<file path="src/rtl/loader_pkg.sv">
// Shared types and constants for the program loader.
package loader_pkg;

    localparam int INSTR_W = 9;

    typedef enum logic [1:0] {
        IDLE = 2'd0,
        LOAD = 2'd1,
        RUN  = 2'd2,
        HALT = 2'd3
    } loader_state_t;

endpackage

</file>
<file path="src/rtl/sat_counter.sv">
// Up-counter with synchronous clear that sticks at all-ones instead of wrapping.
module sat_counter #(
    parameter int W = 32
) (
    input  logic         clk,
    input  logic         reset,
    input  logic         clear,
    input  logic         en,
    output logic [W-1:0] count
);

    // Count enabled cycles; clear has priority; hold once all-ones is reached.
    always_ff @(posedge clk or posedge reset) begin
        // NOTE: state registers use non-blocking assignments so every flop
        // samples pre-edge values, independent of statement order.
        if (reset) begin
            count <= '0;
        end else if (clear) begin
            count <= '0;
        end else if (en && (count != {W{1'b1}})) begin
            count <= count + W'(1);
        end
    end

endmodule

</file>
<file path="src/rtl/prog_loader.sv">
// Boot-time loader: streams machine-code words into instruction memory from
// address 0, holds the core in reset while loading, releases it to run, and
// counts core cycles until the core signals done.
module prog_loader
    import loader_pkg::*;
#(
    parameter int D  = 10,
    parameter int CW = 32
) (
    input  logic               clk,
    input  logic               reset,
    input  logic               start,
    input  logic               in_valid,
    input  logic [INSTR_W-1:0] in_data,
    input  logic               in_last,
    output logic               in_ready,
    output logic               imem_we,
    output logic [D-1:0]       imem_addr,
    output logic [INSTR_W-1:0] imem_wdata,
    output logic               core_reset,
    input  logic               core_done,
    output logic               busy,
    output logic               finished,
    output logic               err,
    output logic [D:0]         prog_len,
    output logic [CW-1:0]      cycles
);

    loader_state_t state;
    loader_state_t next_state;
    logic [D-1:0]  addr_cnt;

    // A new load begins from IDLE or HALT only; it clears all load results.
    logic load_start;
    // A word is taken only while loading.
    logic accept;
    // The current word lands on the last memory location.
    logic at_top;

    assign load_start = start && ((state == IDLE) || (state == HALT));
    assign accept     = (state == LOAD) && in_valid;
    assign at_top     = (addr_cnt == {D{1'b1}});

    // State register.
    always_ff @(posedge clk or posedge reset) begin
        if (reset) begin
            state <= IDLE;
        end else begin
            state <= next_state;
        end
    end

    // Next-state decode.
    always_comb begin
        // NOTE: default first so every path assigns next_state and no latch is inferred.
        next_state = state;
        unique case (state)
            IDLE: if (start) next_state = LOAD;
            LOAD: begin
                if (accept) begin
                    if (in_last) begin
                        next_state = RUN;
                    end else if (at_top) begin
                        next_state = IDLE;
                    end
                end
            end
            RUN:  if (core_done) next_state = HALT;
            HALT: if (start) next_state = LOAD;
            default: next_state = IDLE;
        endcase
    end

    // Write address, program length and sticky overflow flag.
    always_ff @(posedge clk or posedge reset) begin
        if (reset) begin
            addr_cnt <= '0;
            prog_len <= '0;
            err      <= 1'b0;
        end else if (load_start) begin
            addr_cnt <= '0;
            prog_len <= '0;
            err      <= 1'b0;
        end else if (accept) begin
            addr_cnt <= addr_cnt + D'(1);
            prog_len <= prog_len + (D+1)'(1);
            // A final word on the last location is a legal full-size program.
            if (!in_last && at_top) begin
                err <= 1'b1;
            end
        end
    end

    sat_counter #(
        .W (CW)
    ) u_cycles (
        .clk   (clk),
        .reset (reset),
        .clear (load_start),
        .en    (state == RUN),
        .count (cycles)
    );

    // Write port presents the word on the accepting cycle; zero latency.
    assign in_ready   = (state == LOAD);
    assign imem_we    = accept;
    assign imem_addr  = addr_cnt;
    assign imem_wdata = in_data;

    // Reset is ORed in so the core is held the instant reset rises.
    assign core_reset = reset || (state != RUN);
    assign busy       = (state == LOAD) || (state == RUN);
    assign finished   = (state == HALT);

endmodule

</file>
<file path="config.mk">
export PLATFORM = asap7
export DESIGN_NAME = prog_loader
export DESIGN_NICKNAME = d
export VERILOG_FILES = /design/src/rtl/loader_pkg.sv /design/src/rtl/sat_counter.sv /design/src/rtl/prog_loader.sv
export SDC_FILE = /design/constraint.sdc
export NUM_CORES = 1
export LEC_CHECK = 0
export BUFFER_PORTS_ARGS = -buffer_cell BUFx2_ASAP7_75t_R
export CORE_MARGIN = 1
export CORE_UTILIZATION = 50
export CORNER = BC
export DETAILED_ROUTE_END_ITERATION = 8
export MAX_ROUTING_LAYER = M5
export PLACE_DENSITY = 0.84
export SETUP_SLACK_MARGIN = 30.0
export SLEW_MARGIN = 25
export SYNTH_ARGS = -nofsm -noshare
export SYNTH_HDL_FRONTEND = slang
export SYNTH_SLANG_ARGS = --single-unit
</file>
<file path="constraint.sdc">
# times in ps, capacitances in fF
create_clock -name clk -period 310 [get_ports clk]
set_input_delay 62 -clock clk [delete_from_list [all_inputs] [get_ports clk]]
set_output_delay 62 -clock clk [all_outputs]
set_load 1 [all_outputs]
</file>
* After elaboration in Yosys (flattened, before gate mapping)
Index checks and enable logic that the tools add are counted.
Word-level totals: input bits 15, output and inout bits 68, word-level logic and storage cells 48, register bits after elaboration 56
Cells by class: add/sub/neg operators 3, multiplexer cells 15, reductions and logical operators 15, equal/unequal tests 10
Operator list (number):
- $mux 32 | 2
- $add 32x1->32 const B | 1
- $ne 32x32->1 const B | 1
- $mux 11 | 2
- $mux 10 | 2
- $add 11x1->11 const B | 1
- $add 10x1->10 const B | 1
- $eq 10x10->1 const B | 1
- $mux 2 | 5
- $pmux 2 s3 | 1
- $reduce_bool 2->1 | 3
- $eq 2x2->1 const B | 2
- $logic_and 1x1->1 | 4
- $ne 2x1->1 const B | 2
- $ne 2x2->1 const B | 2
- $reduce_and 4->1 | 1
- $logic_or 1x1->1 | 3
- $mux 1 | 3
- $ne 3x2->1 const B | 1
- $eq 2x1->1 const B | 1
- $logic_not 2->1 | 1
- $reduce_and 2->1 | 1
- $reduce_or 2->1 | 1
- $logic_not 1->1 | 1

* Depth between registers and ports, before layout
Gate-level depths: netlist (run 1).
depth after elaboration 5, mapped depth 7

* Modules after synthesis
Synthesis (run 1) repeated with hierarchy kept, for this count alone.
Second synthesis, totals: cell total of the unflattened synthesis 374, area, all modules 50.563 µm²
Modules (own cells, without submodules):
- sat_counter | cells an instance 224, area an instance 30.137 µm², instances 1, sequential area each 12.131 µm²
- prog_loader | cells an instance 150, area an instance 20.427 µm², instances 1, sequential area each 9.098 µm²

* Least setup slack after synthesis (run 1)
OpenSTA, ideal clock, no wires.
path type register -> register, start point reg u_cycles.count[3], end point reg u_cycles.count[13], library setup time 14.8 ps, period minus slack after synthesis 220.5 ps, path buffers 2, data required time 295.2 ps, arrival time 205.7 ps, cell stages (with the launch flop) 8, path slack 89.5 ps, path through DFFASRHQNx1 > OR4x1 > OR3x1 > BUFx3 > BUFx4f > OR4x1 > OAI21x1 > OA211x2
On the way: cells in the longest elaborated chain, start to end 3
Ends and longest elaborated chain:
- from (decl) | RTL line sat_counter.sv:9 | output logic [W-1:0] count
- from (signal assigned) | RTL line sat_counter.sv:21 | count <= count + W'(1);
- $add 32x1->32 or $ne 32x32->1 (tied branches) | RTL line sat_counter.sv:21, sat_counter.sv:20
- $mux 32 or $logic_and 1x1->1 (tied branches) | RTL line sat_counter.sv:20 | end else if (en && (count != {W{1'b1}})) begin
- $mux 32 or $reduce_bool 2->1 (tied branches)
Several ways; a longest one is shown, not always the timed one. The select of a mux whose other input is x is not followed. A chain may end at the register's enable or synchronous reset.

* Worst setup path after layout (run 1)
start point reg state[0], end point out imem_we
On the way: cells in the longest elaborated chain, start to end 2
Ends and longest elaborated chain:
- from (decl) | RTL line prog_loader.sv:29 | loader_state_t state;
- from (signal assigned) | RTL line prog_loader.sv:49 | state <= next_state;
- $eq 2x1->1 | RTL line prog_loader.sv:41 | assign accept = (state == LOAD) && in_valid;
- $logic_and 1x1->1 | RTL line prog_loader.sv:41
- to (decl) | RTL line prog_loader.sv:17 | output logic imem_we,
No other way between the ends.

==> results.cfg, run 1 <==
[power_and_ir_drop]
p_per_area_nw_per_um2 = 11200
intPower_mw = 0.361
power_frac_seq = 0.357
combPwrFrac = 0.426
ir_drop_mv = 4.87
netSwitchingFraction = 0.433
p_clk_frac = 0.216
switchingPower_mw = 0.276
p_leak_nw = 27.3

[global_routing]
grt_overflow = 0
grtUsageTotal = 0.109
grt_max_degree = 36
grt_pass1_vias = 3445
grt_pass1_wl_um = 1580

[placement]
place_congestion = 0.615
io_buffers = 64
place_inst = 523
dpl.hpwl_um = 721

[die]
die_width_um = 11.8
rows = 36
die_h_um = 11.8
initial_core_util = 0.509
core-area_um2 = 95.0
die_area_um2 = 140
pin_count = 83

[critical_path]
critPathKind = reg -> out
critPathMaxStageDelay_ps = 73
crit_arrival_ps = 200
critPathCaptureType = primary output
cp-start-kind = register
cp_slowest_cell = DFFASRHQNx1
cp.required_ps = 248
cp_max_fo = 11
path_cells = OR3x1, INVx1, BUFx2

[sta]
period_share = 0.845
max_freq_mhz = 3820
final_max_slew_viol_count = 0
fin_skew_ps = 6.96
slew_headroom = 0.561
worst_pin_slew_ps = 140
setup_violations = 0
hold_violations = 0
setup_tns_ps = 0
final.min_clock_period_ps = 262
rsz0062_at_grt = no

[run]
maxCapViolCount = 0

[routing]
drtIter0Drc = 115
ant_nets = 0
wl_per_cell_um = 1.77
viasPerCell = 6.77
route.vias.total = 3603
drc_errors = 0
wl_um = 943
first_pass_iters = 3

[yosys]
syn_inst = 353
yosysWarnings = 1
synth_top_cell_area_share = 0.439
avgSynthCellArea_um2 = 0.137
synth_area_leaders = DFFASRHQNx1, INVx1, OR3x1
synth_seq_area_share = 0.439
synth.distinct_cells = 32
async_reset_ff_frac = 1.00
synth_top_cell_by_area = DFFASRHQNx1
synth-seq-cells = 56
syn_area_um2 = 48.3
ys.flop_type = DFFASRHQNx1

[cells_and_area]
area_delta_synth_final_pct = 17.3
final_cell_mix = BUFx2, INVx1, DFFASRHQNx1, TIEHIx1, OR3x1
antenna_cells = 0
nets = 474
nFillCells = 513
final_common_cell = BUFx2
layout.cells.non_filler = 532
final_layout_size_suffix_gt1_frac = 0.293

[clock_tree]
cts_buffers = 5
hold_buffers = 0
clock-sinks = 56
cts_tree = built
clk_pin_slew_ps = 41
h-tree-depth = 2
clockRootBuffer = BUFx2
cts_buffer_depth = 2
clk_latency_ps = 46

[worst_hold_path]
hold_class = in -> reg

[outcome]
outcome = finished clean
## power groups by stage
stage,clock network (mW),logic (mW),registers (mW)
finish,0.138,0.272,0.228
global route,0.146,0.286,0.230
detailed placement,0,0.264,0.238
global placement,0,0.260,0.237
floorplan,0,0.230,0.223
CTS,0.139,0.273,0.228
## through the flow
step           setup WS, ps  hold WS, ps   util  total power [mW]  area [um2]
5_1_grt                38.5         27.2  0.597             0.662        56.7
3_5_place_dp           58.5         41.1  0.588             0.502        55.8
4_1_cts                47.8         29.4  0.597             0.639        56.7
3_3_place_gp           61.1         39.7  0.588             0.498        55.8
6_report               47.9         27.3  0.597             0.637        56.7
2_1_floorplan          89.5         38.3      -             0.453        50.7
## final cells by class
cell class,instances,area [um2],share of cell area
clock buffers,6,0.598,0.0105
flip-flops and latches,56,21.2,0.375
tie cells,56,2.45,0.0432
repair buffers,70,5.31,0.0936
clock inverters,2,0.160,0.00283
inverters,62,2.71,0.0479
well taps,72,2.10,0.0370
multi-input cells,208,22.1,0.390
## Yosys cell counts, drive strengths merged (3+ instances only)
library cell / count
INV: 62
AND3: 24
AOI211: 3
AOI21: 3
OA21: 10
OR4: 21
OAI21: 17
NAND2: 15
OR5: 10
AND5: 3
XNOR2: 7
OR2: 13
BUF: 26
NOR2: 6
OR3: 27
AND2: 11
NOR3: 6
OA211: 10
DFFASRHQN: 56
AO21: 12
## path summary, 6_finish.rpt
kind | startpoint | to | slack, ps | depth (start not counted)
min in group asynchronous | reset | imem_addr[0]$_DFFE_PP0P_ | 47 | 2
hold reg to reg | err$_DFFE_PP0P_ | err$_DFFE_PP0P_ | 41 | 1
max in group asynchronous | reset | u_cycles.count[4]$_DFFE_PP0P_ | 188 | 3
setup / recovery | state[0]$_DFFE_PP0P_ | imem_we | 48 | 3
setup reg to reg | u_cycles.count[3]$_DFFE_PP0P_ | u_cycles.count[13]$_DFFE_PP0P_ | 48 | 5
hold / removal | in_last | err$_DFFE_PP0P_ | 27 | 3
## flip-flops by register name, summed over array words and instances (netlist names)
register and cells:
err 1, imem_addr 10, prog_len 11, state 2, u_cycles.count 32
## repair_timing
item | CTS | global route
resized for setup | 0 | 0
endpoints found under the setup margin | 1 | 0
setup buffers | 1 | 0
## kinds of logic (layout without fill, tap and decap cells)
group                     after synthesis  in the layout  share of synthesized area
xor gates and xnor gates                7              7                     0.0232
other                                   1             56                   0.000905
AOI/OAI and AO/OA                      64             64                      0.160
and+or+nand+nor                       137            137                      0.275
DFF                                    56             56                      0.439
buffers and inverters                  88            140                      0.102
## routing by layer
metal	GRT usage	wire [um]	vias to the layer above
M3	0.173	468	229
M1	-	-	1354
M7	-	0	-
M5	0.0184	29	0
M2	0.190	354	1967
M6	-	0	0
M4	0.0276	91	53
## worst max-delay path: cells and delay by family (launching register included)
kind / cells / cell delay (ps)
buffers and inverters: 2 / 40
DFF: 1 / 73
and+or+nand+nor: 1 / 43
Note: power is estimated with default switching activity, not from simulation.
==> run 2: changes to the inputs <==
ABC_AREA = 1   (was default)
PLACE_DENSITY = 0.83   (was 0.84)
clock period = 250 ps   (was 310 ps; I/O delays follow)
==> results.cfg, run 2 <==
[critical_path]
cp_slowest_cell = DFFASRHQNx1
critPathCaptureType = primary output
cp_max_fo = 4
crit_arrival_ps = 170
critPathMaxStageDelay_ps = 58
path_delay_family = flip-flops
cp.required_ps = 200
cpMostUsedCell = INVx2
critPathKind = reg -> out
path_cells = INVx2, NAND2x2, AND2x4, INVx2, BUFx3
path_buf_inv = 3
cp-start-kind = register

[sta]
period_share = 0.879
final.min_clock_period_ps = 220
final_max_slew_viol_count = 0
worst_pin_slew_ps = 125
setup_violations = 0
max_freq_mhz = 4550
setup_tns_ps = 0
fin_skew_ps = 4.16
rsz0062_at_grt = yes
hold_violations = 0
slew_headroom = 0.609

[routing]
viasPerCell = 6.22
drc_errors = 0
drtIter0Drc = 116
route.vias.total = 4591
dr_wl_m4_um = 141
ant_nets = 0
wl_um = 1370
wl_per_cell_um = 1.86
dr_wl_m3_um = 734
m2_length_um = 460
first_pass_iters = 4

[yosys]
yosysMostFrequentCell = NAND2x1
synth.distinct_cells = 28
ys.flop_type = DFFASRHQNx1
yosysWarnings = 1
synth_top_cell_area_share = 0.341
syn_inst = 499
syn_area_um2 = 62.3
synth_top_cell_by_area = DFFASRHQNx1
avgSynthCellArea_um2 = 0.125
synth-seq-cells = 56
async_reset_ff_frac = 1.00
synth_top_cells_by_count = NAND2x1, INVx1, NOR2x1, DFFASRHQNx1, OAI21x1
synth_seq_area_share = 0.341
synth_area_leaders = DFFASRHQNx1, NAND2x1, NOR2x1

[global_routing]
grt_pass1_vias = 4427
grtUsageTotal = 0.126
grt_max_degree = 57
grt_overflow = 0
grt_pass1_wl_um = 2160

[cells_and_area]
nets = 670
final_layout_size_suffix_gt1_frac = 0.290
largest_register_ffs = 32
final_common_cell = NAND2x1
area_delta_synth_final_pct = 22.0
layout.cells.non_filler = 738
regMostFlops = u_cycles.count
antenna_cells = 0
final_cell_mix = NAND2x1, INVx1, NOR2x1

[clock_tree]
clk_latency_ps = 47
hold_buffers = 0
h-tree-depth = 2
clk_pin_slew_ps = 23
cts_tree = built
cts_buffer_depth = 2
clock-sinks = 56
clockRootBuffer = BUFx4
cts_buffers = 5

[die]
die_width_um = 13.2
pin_count = 83
core-area_um2 = 123
rows = 41
die_area_um2 = 173
initial_core_util = 0.506
die_h_um = 13.2

[power_and_ir_drop]
switchingPower_mw = 0.565
intPower_mw = 0.572
ir_drop_mv = 7.19
netSwitchingFraction = 0.497
power_frac_seq = 0.259
p_leak_nw = 41.9
combPwrFrac = 0.569
p_clk_frac = 0.172
p_per_area_nw_per_um2 = 14900

[placement]
place_congestion = 0.638
place_inst = 700
dpl.hpwl_um = 1040
io_buffers = 64

[outcome]
outcome = finished clean

[worst_hold_path]
hold_class = in -> reg

[run]
maxCapViolCount = 0
[run 2: cell types whose count changed after synthesis, sizes merged, moves of 4 or more]
cell	before	now
AND2	11	18
OR3	27	1
OA211	10	0
OR2	13	4
NAND3	0	34
OR4	21	1
AO21	12	8
INV	62	83
OR5	10	0
NOR2	6	73
XOR2	0	11
OAI21	17	47
XNOR2	7	0
NAND2	15	91
[run 2: area by class of cell]
| type | instances | area, um2 |
|---|---|---|
| tap | 82 | 2.39 |
| sequential | 56 | 21.2 |
| timing repair buffer | 117 | 9.52 |
| fill | 615 | 47.1 |
| inverter | 83 | 3.82 |
| multi-input combinational | 335 | 35.6 |
| clock inverter | 2 | 0.160 |
| timing repair inverter | 1 | 0.0875 |
| tie | 56 | 2.45 |
| clock buffer | 6 | 0.744 |
[run 2: metrics by stage]
stage	power [mW]	util	setup slack (ps)	cell area (um2)	hold WS, ps
after floorplan	0.780	-	14.7	64.9	38.4
after global placement	0.854	0.584	18.8	71.9	39.9
after detailed placement	0.861	0.584	12.8	71.9	41.2
after CTS	1.09	0.601	28.0	74.1	32.1
after global routing	1.18	0.618	25.3	76.0	32.3
final	1.14	0.618	30.2	76.0	33.9
[run 2: tightest hold or removal path: stages]
cell and delay, ps:
BUFx2 12, AO21x1 13, AO21x1 11, OAI21x1 7
[run 2: cell families (layout without fill, tap and decap cells)]
kind of cell | Yosys count | count (layout) | synth area share
simple gates | 252 | 252 | 0.407
xor+xnor | 11 | 11 | 0.0283
flops | 56 | 56 | 0.341
other cells | 1 | 56 | 0.000702
buf+inv | 107 | 209 | 0.0943
compound gates | 72 | 72 | 0.129
[run 2: worst paths after layout]
check,cells past startpoint,from,slack (ps),endpoint
max in group asynchronous,3,reset,180,u_cycles.count[31]$_DFFE_PP0P_
worst max-delay path,5,state[0]$_DFFE_PP0P_,30,busy
worst min register to register,1,err$_DFFE_PP0P_,41,err$_DFFE_PP0P_
min in group asynchronous,3,reset,43,prog_len[4]$_DFFE_PP0P_
worst max register to register,8,u_cycles.count[28]$_DFFE_PP0P_,32,u_cycles.count[7]$_DFFE_PP0P_
worst min-delay path,4,start,34,u_cycles.count[1]$_DFFE_PP0P_
[run 2: per-layer routing]
metal	vias to the layer above	share of wire	track usage
M1	1785	-	-
M2	2482	0.34	0.211
M3	276	0.54	0.212
M4	48	0.10	0.0257
M5	0	0.023	0.0179
M6	0	0	-
M7	-	0	-
[run 2: power groups by stage]
stage	Sequential [mW]	Clock, mW	Combinational, mW
after detailed placement	0.305	0	0.556
after CTS	0.295	0.199	0.599
final	0.294	0.196	0.647
after global routing	0.297	0.208	0.673
after global placement	0.305	0	0.550
after floorplan	0.304	0	0.476
[run 2: what timing repair did]
action | CTS | global route
setup endpoints to repair | 33 | 31
cloned | 0 | 2
gates resized for setup | 10 | 11
pin swaps | 1 | 8
setup buffers | 10 | 18
